$ cat config.mk
export PLATFORM = ihp-sg13g2
export DESIGN_NAME = fifo_axis_rd_port
export DESIGN_NICKNAME = d
export VERILOG_FILES = /design/src/rtl/fifo_axis_rd_port.sv
export SDC_FILE = /design/constraint.sdc
export NUM_CORES = 1
export LEC_CHECK = 0
export ABC_AREA = 1
export BUFFER_PORTS_ARGS = -buffer_cell sg13g2_buf_1
export CORE_MARGIN = 22
export CORE_UTILIZATION = 50
export DETAILED_ROUTE_END_ITERATION = 10
export GPL_ROUTABILITY_DRIVEN = 0
export PLACE_DENSITY = 0.78
export SLEW_MARGIN = 20
export SYNTH_ARGS = -nofsm -noshare
export SYNTH_HDL_FRONTEND = slang
export SYNTH_SLANG_ARGS = --single-unit
$ cat constraint.sdc
create_clock -name clk -period 2.2 [get_ports clk]
set_input_delay 0.33 -clock clk [delete_from_list [all_inputs] [get_ports clk]]
set_output_delay 0.33 -clock clk [all_outputs]
set_load 0.02 [all_outputs]
$ cat src/rtl/fifo_axis_rd_port.sv
// fifo_axis_rd_port
//   Read-side AXI-Stream master port of the FIFO. Requests words from the
//   read pointer block while the FIFO is non-empty and local buffer credit
//   exists, captures RAM read data RD_LAT cycles later into a small output
//   buffer, and presents it on m_axis_* with full backpressure support.
//   Sustains one beat per cycle while m_axis_tready is held high.
//
// Parameters
//   DLEN    data width (RAM word = tdata)
//   RD_LAT  RAM read latency from o_ren to valid i_ram_rdata (1 or 2)
//
// Ports
//   clk            clock
//   rstn           asynchronous active-low reset
//   i_rempty       FIFO empty flag from the read pointer block
//   o_ren          read request to the pointer block (never while i_rempty)
//   i_ram_rdata    RAM read data, valid RD_LAT cycles after an o_ren
//   m_axis_tvalid  output beat valid
//   m_axis_tdata   output beat data
//   m_axis_tready  downstream ready
//   o_level        words currently held in the output buffer (0..DEPTH)
module fifo_axis_rd_port #(
  parameter int unsigned DLEN   = 32,
  parameter int unsigned RD_LAT = 1
) (
  input  logic            clk,
  input  logic            rstn,
  input  logic            i_rempty,
  output logic            o_ren,
  input  logic [DLEN-1:0] i_ram_rdata,
  output logic            m_axis_tvalid,
  output logic [DLEN-1:0] m_axis_tdata,
  input  logic            m_axis_tready,
  output logic [1:0]      o_level
);

  // One slot per possible in-flight read plus one being presented, which
  // is exactly what full-rate streaming needs.
  localparam int unsigned DEPTH = RD_LAT + 1;

  logic [DLEN-1:0]   buf_q [DEPTH];
  logic [DLEN-1:0]   buf_d [DEPTH];
  logic [1:0]        count_q;
  logic [1:0]        count_d;
  logic [RD_LAT-1:0] infl_q;
  logic [RD_LAT-1:0] infl_d;
  logic              tvalid_q;

  logic              pop;
  logic              ret;
  logic [2:0]        outstanding;
  logic              credit;
  logic [1:0]        wr_slot;

  assign pop = tvalid_q & m_axis_tready;
  assign ret = infl_q[RD_LAT-1];

  // Credit counts buffered words plus reads still in the RAM pipe, so the
  // buffer can never be overrun by returning data. A pop in this cycle
  // frees a slot immediately, which keeps the stream gap-free.
  always_comb begin
    outstanding = {1'b0, count_q};
    for (int unsigned i = 0; i < RD_LAT; i++) begin
      outstanding = outstanding + {2'b00, infl_q[i]};
    end
    credit = (outstanding - {2'b00, pop}) < 3'(DEPTH);
  end

  assign o_ren = rstn & ~i_rempty & credit;

  always_comb begin
    infl_d    = infl_q << 1;
    infl_d[0] = o_ren;
  end

  // Pop shifts toward the head first; the returning word then lands in the
  // first free slot after that shift, so pop+ret together keeps order.
  always_comb begin
    for (int unsigned i = 0; i < DEPTH; i++) begin
      buf_d[i] = buf_q[i];
    end
    if (pop) begin
      for (int unsigned i = 0; i + 1 < DEPTH; i++) begin
        buf_d[i] = buf_q[i+1];
      end
    end
    wr_slot = count_q - {1'b0, pop};
    if (ret) begin
      for (int unsigned i = 0; i < DEPTH; i++) begin
        if (wr_slot == 2'(i)) begin
          buf_d[i] = i_ram_rdata;
        end
      end
    end
    count_d = count_q + {1'b0, ret} - {1'b0, pop};
  end

  always_ff @(posedge clk or negedge rstn) begin
    if (!rstn) begin
      for (int unsigned i = 0; i < DEPTH; i++) begin
        buf_q[i] <= '0;
      end
      count_q  <= '0;
      infl_q   <= '0;
      tvalid_q <= 1'b0;
    end else begin
      for (int unsigned i = 0; i < DEPTH; i++) begin
        buf_q[i] <= buf_d[i];
      end
      count_q  <= count_d;
      infl_q   <= infl_d;
      tvalid_q <= (count_d != '0);
    end
  end

  assign m_axis_tvalid = tvalid_q;
  assign m_axis_tdata  = buf_q[0];
  assign o_level       = count_q;

  // A return into a full buffer with no pop would mean the credit logic
  // has been broken: that word would be dropped.
  always_ff @(posedge clk) begin
    if (rstn) begin
      assert (!(ret && !pop && (count_q == 2'(DEPTH))))
        else $error("fifo_axis_rd_port: read data returned into full buffer");
    end
  end

endmodule
# == Word-level counts from Yosys, hierarchy flattened ==
# Index checks and enable logic that the tools add are counted.
# op_classes
addsub,5
mul,0
n_div,0
order_cmp,1
eq_ne,1
n_shift,0
muxes,4
n_bitwise,4
reduce_logical,3
# op_table
operator,count
32-bit two-way mux,3
64-bit two-way mux,1
2-bit by 1-bit subtractor with 2-bit output,2
2-bit by 1-bit adder with 3-bit output,1
1-bit AND,3
"3-bit by 2-bit < comparator with 1-bit output, second input constant",1
3-bit by 1-bit subtractor with 3-bit output,1
2-bit by 1-bit adder with 2-bit output,1
"2-bit by 1-bit equality test with 1-bit output, second input constant",1
2-bit logical NOT,1
2-bit AND reduction,1
2-bit nonzero test,1
1-bit inverter,1
# word_totals
ff_bits,68
latch_bits,0
mem_bits_rw,0
mem_bits_ro,0
n_memories,0

# == Depth between registers and ports, before layout ==
# Gate-level depths: netlist (run 1).
# depth
word_depth,5
depth_mapped,8

# == Worst setup path before layout (run 1) ==
# OpenSTA, ideal clock, no wires.
# synth_timing
path_type,input to output
startpoint,in m_axis_tready
endpoint,out o_ren
arrival_ns,0.908
path_slack_ns,0.962
path_stages,7
cell_sequence,nand2_1 > buf_4 > nor2b_1 > xnor2_1 > nand2_1 > nand2_1 > nor2b_1
# synth_via
elab_chain_cells,4
# synth_rtl
element,line_no,text
from (decl),33,"input logic m_axis_tready,"
1-bit AND,55,assign pop = tvalid_q & m_axis_tready;
3-bit by 1-bit subtractor with 3-bit output,66,"credit = (outstanding - {2'b00, pop}) < 3'(DEPTH);"
3-bit by 2-bit < comparator with 1-bit output,66,
1-bit AND,69,assign o_ren = rstn & ~i_rempty & credit;
to (decl),29,"output logic o_ren,"
# Every way passes these cells.

# == Worst setup path in the final report (run 1) ==
# layout_timing
startpoint,"reg tvalid_q, in the netlist m_axis_tvalid"
endpoint,out o_ren
# layout_via
elab_chain_cells,4
# layout_rtl
element,line_no,text
from (decl),47,logic tvalid_q;
from (signal assigned),112,tvalid_q <= (count_d != '0);
1-bit AND,55,
3-bit by 1-bit subtractor with 3-bit output,66,
3-bit by 2-bit < comparator with 1-bit output,66,
1-bit AND,69,
# Every way passes these cells.

==> impl_metrics.tcl, run 1 <==
set metrics [dict create \
    clockRootBuffer "buf_4" \
    cts.sinks 68 \
    worstHoldStart "i_ram_rdata[2]" \
    wl_per_cell_um 24.23 \
    relSlewSlack_pct 87.26 \
    finClkSkew_ns 0.004764 \
    drv_slew 0 \
    drtIter0Drc 203 \
    end_kind "output pin" \
    syn_nets 458 \
    drv_cap 0 \
    cts_tree "built" \
    drv_fanout 1 \
    r2r_slack_ns 0.72 \
    insertedDiodeCount 0 \
    drc_errors 0 \
    taps 0 \
    cp-startpoint "m_axis_tvalid" \
    instances_no_fill 508 \
    status "finished with violations" \
    synth_top_area_share_pct 53.83 \
    p_leak_nw 352.3 \
    gr-total-overflow 0 \
    die_height_um 155.3 \
    cts_setup_buffers 0 \
    required_ns 1.87 \
    fmax_ghz 0.5788 \
    violations "fanout limit" \
    vias 2907 \
    cts_buffers 17 \
    critPathMaxFanout 7 \
    cp.arrival_ns 1.40 \
    dieWidth_um 155.3 \
    io_pins 72 \
    synth_most_common_cell "nand2_1" \
    start_kind "flop" \
    grtUsageTotal_pct 7.362 \
    dieArea_um2 24100 \
    hold_viol_final 0 \
    setup_tns_ns 0 \
    path_clk_slew_ns 0.03 \
    finalCriticalPeriod_ns 1.728 \
    fin_crit_sh_pct 78.53 \
    dp.final_hpwl_um 9390 \
    internal_power_mw 3.410 \
    synthCells 422 \
    p_per_area_nw_per_um2 652.0 \
    dpl_cell_area_um2 6583 \
    clockBufferDepth 2 \
    p_sw_mw 1.179 \
    vias_per_cell 5.722 \
    setup_violations 0 \
    hold_class "input pin to flop" \
    core_um2 12150 \
    yosys_warnings 1 \
    finalWirelength_um 12310 \
    pwr-share-comb_pct 24.1 \
    grt_max_degree 17 \
    cts_resized 0 \
    avgSynthCellArea_um2 14.67 \
    drt-pass1-iter-count 4 \
    synth.largest_area_cell "dfrbpq_1" \
    peakVddDrop_v 0.004522 \
    synth_ff_type "dfrbpq_1" \
    grt_pass1_vias 3043 \
    insertion_delay_ns 0.33 \
    seq_power_share_pct 55.9 \
    yosysSeqAreaShare_pct 53.83 \
    worstSetupPathType "flop to output pin" \
    synth_common_cells "nand2_1 (142), nand3_1 (101), dfrbpq_1 (68)" \
    synth_cell_types 16 \
    r2r-start "infl_q" \
    final_area_um2 7040 \
    switching_share_pct 25.69 \
    start_util_pct 50.92 \
    port_buffers 71 \
    grt_setup_unrepaired "false" \
    ys_seq_elements 68 \
    grt_pass1_wl_um 19710 \
    drive_gt1_share_pct 4.134 \
    synthTopCellsByArea "dfrbpq_1 (54%), nand2_1 (17%), nand3_1 (15%), buf_1 (6.0%), nor2b_1 (5.1%)" \
    tightest_slew_ns 0.3194 \
    row_count 29 \
    nets 534 \
    cts-htree-levels 4 \
    place_inst 479 \
    antenna_found_initial 0 \
    pwr-share-clk_pct 20.0 \
    ctsHoldBuffers 0 \
    final_antenna_net_count 0 \
    netlist_area_um2 6189 \
    syn_to_final_growth_pct 13.75 \
]
[layer usage]
| layer | wire (µm) | global-route usage (%) | share of wire (%) |
|---|---|---|---|
| Metal2 | 6703 | 19.83 | 54 |
| Metal3 | 5118 | 10.58 | 42 |
| Metal4 | 463 | 0.2111 | 3.8 |
| Metal5 | 22 | 0 | 0.18 |
[stage by stage]
step / hold slack [ns] / power, mW / utilization, % / worst slack, ns
after floorplan: 0.2737 / 3.392 / - / 0.9617
after global placement: 0.2836 / 3.656 / 54.16 / 0.6572
after detailed placement: 0.2866 / 3.691 / 54.16 / 0.5913
after CTS: 0.1502 / 4.628 / 57.92 / 0.4565
after global routing: 0.1446 / 4.836 / 57.92 / 0.3048
final: 0.1705 / 4.590 / 57.92 / 0.4724
[cells in the final DEF, fill, tap and decap left out, drive strengths merged]
cell / synthesis / routed
nand3: 101 / 101
buf: 59 / 133
o21ai: 1 / 1
nor2b: 35 / 35
nor2: 4 / 4
a21oi: 2 / 2
inv: 6 / 18
nand2: 144 / 144
xnor2: 1 / 1
dfrbpq: 68 / 68
nand4: 1 / 1
[sequential cells by signal (all words and copies together), names as in the netlist]
register       cells
o_level            2
m_axis_tdata      32
infl_q             1
buf_q             32
m_axis_tvalid      1
[final timing paths]
| check | to | cells after the start |
|---|---|---|
| worst max-delay path | o_ren | 8 |
| worst min-delay path | buf_q[2] | 3 |
| worst max register to register | buf_q[1] | 8 |
| worst min register to register | buf_q[22] | 2 |
| max in group asynchronous | m_axis_tdata[19] | 4 |
| min in group asynchronous | buf_q[27] | 1 |
[power by group through the flow]
stage	clock network [mW]	registers (mW)	logic [mW]
after global routing	0.990	2.60	1.24
after global placement	0	2.56	1.09
final	0.919	2.57	1.11
after CTS	0.937	2.57	1.12
after floorplan	0	2.54	0.852
after detailed placement	0	2.58	1.11
[layout make-up]
cell class | count | area (µm²)
Clock inverter | 12 | 65.32
Clock buffer | 17 | 391.9
Sequential cell | 68 | 3331
Inverter | 6 | 32.66
Multi-Input combinational cell | 289 | 2377
Timing Repair Buffer | 116 | 841.9
Fill cell | 676 | 5115
[kinds of logic (layout without fill, tap and decap cells)]
group                     count (synthesis)  in the layout  synth area share [%]
and+or+nand+nor                         285            285                 37.64
xor gates and xnor gates                  1              1                0.2345
AOI/OAI and AO/OA                         3              3                0.5277
buffers and inverters                    65            151                 7.769
DFF                                      68             68                 53.83
[critical path: stages, from the launching register on]
cell      delay [ns]
dfrbpq_1        0.21
nand2_1         0.14
buf_1           0.17
nand2_1         0.08
nand3_1         0.12
nand2_1         0.08
nand2_1         0.07
nor2b_1         0.07
buf_1           0.13
Power figures use the tool's default switching activity.
==> run 2, diff against run 1 <==
--- a/config.mk
+++ b/config.mk
@@ -5,7 +5,7 @@
 export SDC_FILE = /design/constraint.sdc
 export NUM_CORES = 1
 export LEC_CHECK = 0
-export ABC_AREA = 1
+export ABC_AREA = 0
 export BUFFER_PORTS_ARGS = -buffer_cell sg13g2_buf_1
 export CORE_MARGIN = 22
 export CORE_UTILIZATION = 50
==> constraint.sdc (replaced) <==
create_clock -name clk -period 1.6 [get_ports clk]
set_input_delay 0.24 -clock clk [delete_from_list [all_inputs] [get_ports clk]]
set_output_delay 0.24 -clock clk [all_outputs]
set_load 0.02 [all_outputs]
==> run 2 against run 1 <==
  * Clock skew is 0.0020 ns lower
  * Register-to-register slack worse by 0.40 ns
  * Sequential share of layout area is 3.8 points higher
  * Critical path depth is 2 lower
  * Combinational power is 49% higher
  * The flow still finishes with violations (fanout limit)
  * Critical path type unchanged
  * Hold slack worse by 0.065 ns
  * Sequential power is 44% higher
==> impl_metrics.tcl, run 2 <==
set metrics [dict create \
    final_cell_mix "buf_1 (97), mux2_1 (96), dfrbpq_1 (68)" \
    required_ns 1.36 \
    dp.final_hpwl_um 7362 \
    finClkSkew_ns 0.002744 \
    post-route-util_pct 57.53 \
    synth_common_cells "mux2_1 (96), dfrbpq_1 (68), buf_1 (35)" \
    gr-total-overflow 0 \
    taps 0 \
    layout_commonest_cell "buf_1" \
    finalCriticalPeriod_ns 1.444 \
    wl_per_cell_um 29.63 \
    final_antenna_net_count 0 \
    yosys_warnings 1 \
    yosysSeqAreaShare_pct 57.66 \
    grt_pass1_wl_um 14700 \
    fin_crit_sh_pct 90.25 \
    grtUsageTotal_pct 5.888 \
    drv_slew 0 \
    finalWirelength_um 9451 \
    netlist_area_um2 5777 \
    hold_viol_final 0 \
    core_um2 11330 \
    drtIter0Drc 92 \
    fmax_ghz 0.6926 \
    violations "fanout limit" \
    drc_errors 0 \
    synthCells 234 \
    drive_gt1_share_pct 7.210 \
    end_kind "output pin" \
    synth_ff_type "dfrbpq_1" \
    port_buffers 71 \
    cp.arrival_ns 1.20 \
    r2r-start "o_level[1]" \
    syn_nets 270 \
    start_util_pct 50.99 \
    antenna_found_initial 0 \
    relSlewSlack_pct 88.75 \
    ys_seq_elements 68 \
    io_pins 72 \
    die_height_um 151.5 \
    clockRootBuffer "buf_4" \
    peakVddDrop_v 0.008236 \
    nets 345 \
    hold_class "input pin to flop" \
    insertedDiodeCount 0 \
    cp_slowest_cell "dfrbpq_1" \
    ctsHoldBuffers 0 \
    drt-pass1-iter-count 3 \
    grt_setup_unrepaired "false" \
    cts_tree "built" \
    synth.largest_area_cell "dfrbpq_1" \
    row_count 28 \
    cts_buffers 17 \
    synth_top_area_share_pct 57.66 \
    insertion_delay_ns 0.33 \
    status "finished with violations" \
    reg2reg_to "buf_q[5]" \
    synthTopCellsByArea "dfrbpq_1 (58%), mux2_1 (30%), buf_1 (4.4%), buf_8 (2.9%), o21ai_1 (0.63%)" \
    drv_cap 0 \
    grt_max_degree 17 \
    avgSynthCellArea_um2 24.69 \
    clockBufferDepth 2 \
    tightest_slew_ns 0.2820 \
    whs_endpoint "buf_q[20]" \
    cts.sinks 68 \
    synth_cell_types 19 \
    vias_per_cell 5.693 \
    worstSetupPathType "flop to output pin" \
    p_leak_nw 342.6 \
    instances_no_fill 319 \
    path_clk_slew_ns 0.03 \
    setup_violations 0 \
    r2r_slack_ns 0.32 \
    synth_most_common_cell "mux2_1" \
    place_inst 290 \
    setup_tns_ns 0 \
    vias 1816 \
    start_kind "flop" \
    dieWidth_um 151.5 \
    dieArea_um2 22950 \
    cts-htree-levels 4 \
    syn_to_final_growth_pct 12.81 \
    worstHoldStart "i_ram_rdata[20]" \
    drv_fanout 1 \
    grt_pass1_vias 2071 \
    hold_depth 2 \
    slowest_delay_ns 0.20 \
    path_cells "nand2_2, buf_2, and2_1, o21ai_1, and3_1, buf_1" \
    worst_r2r_path_depth 6 \
    p_per_area_nw_per_um2 1011 \
    critPathMaxFanout 6 \
]
[run 2: cell families after synthesis]
kind of cell	share of synthesized area, %
XOR/XNOR	0.7538
AO/OA/AOI/OAI	0.9422
AND/OR/NAND/NOR	2.230
multiplexers	30.15
buffers and inverters	8.260
flip-flops	57.66
[run 2: worst max-delay path: cells and delay by family (launching register included)]
kind	cells	cell delay, ns
AO/OA/AOI/OAI	1	0.10
AND/OR/NAND/NOR	3	0.32
flip-flops	1	0.20
buffers and inverters	2	0.25
[run 2: layout make-up]
type / count / area, µm²
fillers: 588 / 4812
flip-flops and latches: 68 / 3331
multi-input cells: 118 / 1969
repair buffers: 102 / 749.3
clock buffers: 17 / 391.9
clock inverters: 12 / 65.32
inverters: 2 / 10.89
[run 2: through the flow]
step	setup slack (ns)	power (mW)	hold slack, ns	area [µm²]
final	0.1561	6.587	0.1059	6517
after global routing	0.03240	6.903	0.07714	6517
after CTS	0.1160	6.665	0.09288	6516
after detailed placement	0.2465	5.397	0.3093	6058
after global placement	0.2814	5.345	0.3081	6058
after floorplan	0.4832	5.076	0.2988	5777
[run 2: layer usage]
metal | wire [µm] | up-vias | global-route usage [%] | part of all wire [%]
Metal3 | 3733 | 13 | 8.206 | 39
Metal4 | 71 | 0 | 0.09899 | 0.75
Metal5 | 0 | - | 0 | 0
Metal1 | - | 1000 | - | -
Metal2 | 5646 | 803 | 16.27 | 60
[run 2: where the power goes]
| group | switching [mW] | total [mW] | internal [mW] |
|---|---|---|---|
| registers | 0.274 | 3.69 | 3.42 |
| logic | 0.719 | 1.65 | 0.927 |
| clock network | 0.472 | 1.25 | 0.775 |
| total | 1.47 | 6.59 | 5.12 |
[run 2: how the worst max path moves through the flow]
stage / start / to
2_1_floorplan: m_axis_tready / o_ren
3_3_place_gp: m_axis_tready / m_axis_tdata[11]
3_5_place_dp: m_axis_tready / m_axis_tdata[15]
4_1_cts: m_axis_tvalid / o_ren
5_1_grt: m_axis_tvalid / o_ren
6_report: m_axis_tvalid / o_ren
[run 2: what timing repair did]
| item | in CTS | in global routing |
|---|---|---|
| setup buffers | 0 | 0 |
| endpoints found under the setup margin | 0 | 1 |
| resized for setup | 0 | 1 |
==> run 3, diff against run 2 <==
==> constraint.sdc (replaced) <==
create_clock -name clk -period 1.75 [get_ports clk]
set_input_delay 0.2625 -clock clk [delete_from_list [all_inputs] [get_ports clk]]
set_output_delay 0.2625 -clock clk [all_outputs]
set_load 0.02 [all_outputs]
==> run 3 against run 2 <==
  * The run still ends with fanout limit unresolved
  * Setup slack better by 0.083 ns
  * Critical path depth is the same
  * Flip-flop and latch count unchanged
  * Hold slack gained 0.023 ns
  * Highest routed layer unchanged
  * Sequential share of layout area fell by 0.34 points
  * Combinational power fell by 7%
  * Critical path type unchanged
  * Non-clock buffer count unchanged
  * Core utilization grew 0.38 points
  * Register-to-register slack better by 0.06 ns
  * Via count increased by 1.4%
==> impl_metrics.tcl, run 3 (synthesis results as in run 2) <==
set metrics [dict create \
    status "finished with violations" \
    violations "fanout limit" \
    taps 0 \
    path_cells "nand2_2, buf_1, and2_1, o21ai_1, and3_1, buf_1" \
    grtUsageTotal_pct 6.025 \
    cts-htree-levels 4 \
    drv_cap 0 \
    drt-pass1-iter-count 4 \
    metal4WireLength_um 60 \
    crit_top_cell "buf_1" \
    seq_power_share_pct 55.7 \
    grt_max_degree 17 \
    p_leak_nw 344.3 \
    peakVddDrop_v 0.005724 \
    critical-path-top-delay-family "simple AND/OR/NAND/NOR gates" \
    dpl_cell_area_um2 6104 \
    dieArea_um2 22950 \
    final_cell_mix "mux2_1 (96), buf_1 (95), dfrbpq_1 (68)" \
    nets 345 \
    final_antenna_net_count 0 \
    p_sw_mw 1.342 \
    cp.arrival_ns 1.25 \
    switching_share_pct 22.22 \
    worst_r2r_path_depth 6 \
    gr-total-overflow 0 \
    pwr-share-clk_pct 18.9 \
    core_um2 11330 \
    cp.buffers_inverters 2 \
    wl_metal2_um 5546 \
    drv_fanout 1 \
    cts_buffers 17 \
    cts_setup_buffers 0 \
    hold_depth 2 \
    dp.final_hpwl_um 7336 \
    cp_slowest_cell "dfrbpq_1" \
    cts.sinks 68 \
    port_buffers 71 \
    internal_power_mw 4.696 \
    insertedDiodeCount 0 \
    syn_to_final_growth_pct 13.57 \
    r2r_slack_ns 0.38 \
    r2r-start "o_level[1]" \
    fmax_ghz 0.6618 \
    clockBufferDepth 2 \
    start_kind "flop" \
    finClkSkew_ns 0.002990 \
    relSlewSlack_pct 82.91 \
    num-fill-cells 576 \
    start_util_pct 50.99 \
    drv_slew 0 \
    cts_tree "built" \
    antenna_found_initial 0 \
    end_kind "output pin" \
    power.total_mw 6.038 \
    path_clk_slew_ns 0.03 \
    worstSetupPathType "flop to output pin" \
    insertion_delay_ns 0.33 \
    p_per_area_nw_per_um2 920.3 \
    required_ns 1.49 \
    grt_pass1_vias 2111 \
    grt_setup_unrepaired "false" \
    drc_errors 0 \
    worstHoldStart "i_ram_rdata[23]" \
    pwr-share-comb_pct 25.4 \
    vias 1842 \
    hold_viol_final 0 \
    critPathMaxFanout 7 \
    finalCriticalPeriod_ns 1.511 \
    metal3_length_um 3751 \
    tightest_slew_ns 0.4286 \
    reg2reg_to "buf_q[5]" \
    final_area_um2 6561 \
    layout_commonest_cell "mux2_1" \
    layout_setup_ws_ns 0.2390 \
    drtIter0Drc 106 \
    wl_per_cell_um 29.33 \
    whs_endpoint "m_axis_tdata[23]" \
    vias_per_cell 5.774 \
    grt_pass1_wl_um 15210 \
    dieWidth_um 151.5 \
    io_pins 72 \
    slowest_delay_ns 0.19 \
    finalWirelength_um 9357 \
    place_inst 290 \
    drive_gt1_share_pct 7.837 \
    ctsHoldBuffers 0 \
    hold_class "input pin to flop" \
    cts_resized 0 \
    setup_violations 0 \
    pre_cts_ws_ns 0.2968 \
    clockRootBuffer "buf_4" \
    die_height_um 151.5 \
    fin_crit_sh_pct 86.34 \
    row_count 28 \
    setup_tns_ns 0 \
    instances_no_fill 319 \
]
[run 3: cell type report]
| type | instances | area (µm²) | share of cell area (%) |
|---|---|---|---|
| clock buffer | 17 | 391.9 | 5.973 |
| clock inverter | 12 | 65.32 | 0.9956 |
| inverter | 2 | 10.89 | 0.1659 |
| multi-input combinational | 118 | 1969 | 30.01 |
| sequential | 68 | 3331 | 50.77 |
| timing repair buffer | 102 | 792.9 | 12.09 |
[run 3: worst max path at each step]
stage	from	endpoint	slack (ns)	depth (start not counted)
floorplan	m_axis_tready	o_ren	0.59	6
global placement	m_axis_tready	m_axis_tdata[4]	0.40	6
detailed placement	m_axis_tready	buf_q[2]	0.30	7
CTS	m_axis_tvalid	o_ren	0.21	6
global route	m_axis_tvalid	o_ren	0.11	6
finish	m_axis_tvalid	o_ren	0.24	6
[run 3: per-layer routing]
metal | share of wire, % | global-route usage, %
Metal2 | 59 | 16.39
Metal3 | 40 | 8.670
Metal4 | 0.64 | 0
Metal5 | 0 | 0
[run 3: through the flow]
stage	utilization [%]	hold slack (ns)
after floorplan	-	0.2988
after global placement	53.88	0.3081
after detailed placement	53.88	0.3093
after CTS	57.91	0.1146
after global routing	57.91	0.1027
final	57.91	0.1292
[run 3: power groups by stage]
stage	logic (mW)	clock network (mW)	registers [mW]
6_report	1.53	1.14	3.36
5_1_grt	1.68	1.24	3.42
4_1_cts	1.57	1.17	3.38
3_5_place_dp	1.56	0	3.40
3_3_place_gp	1.53	0	3.37
2_1_floorplan	1.32	0	3.32
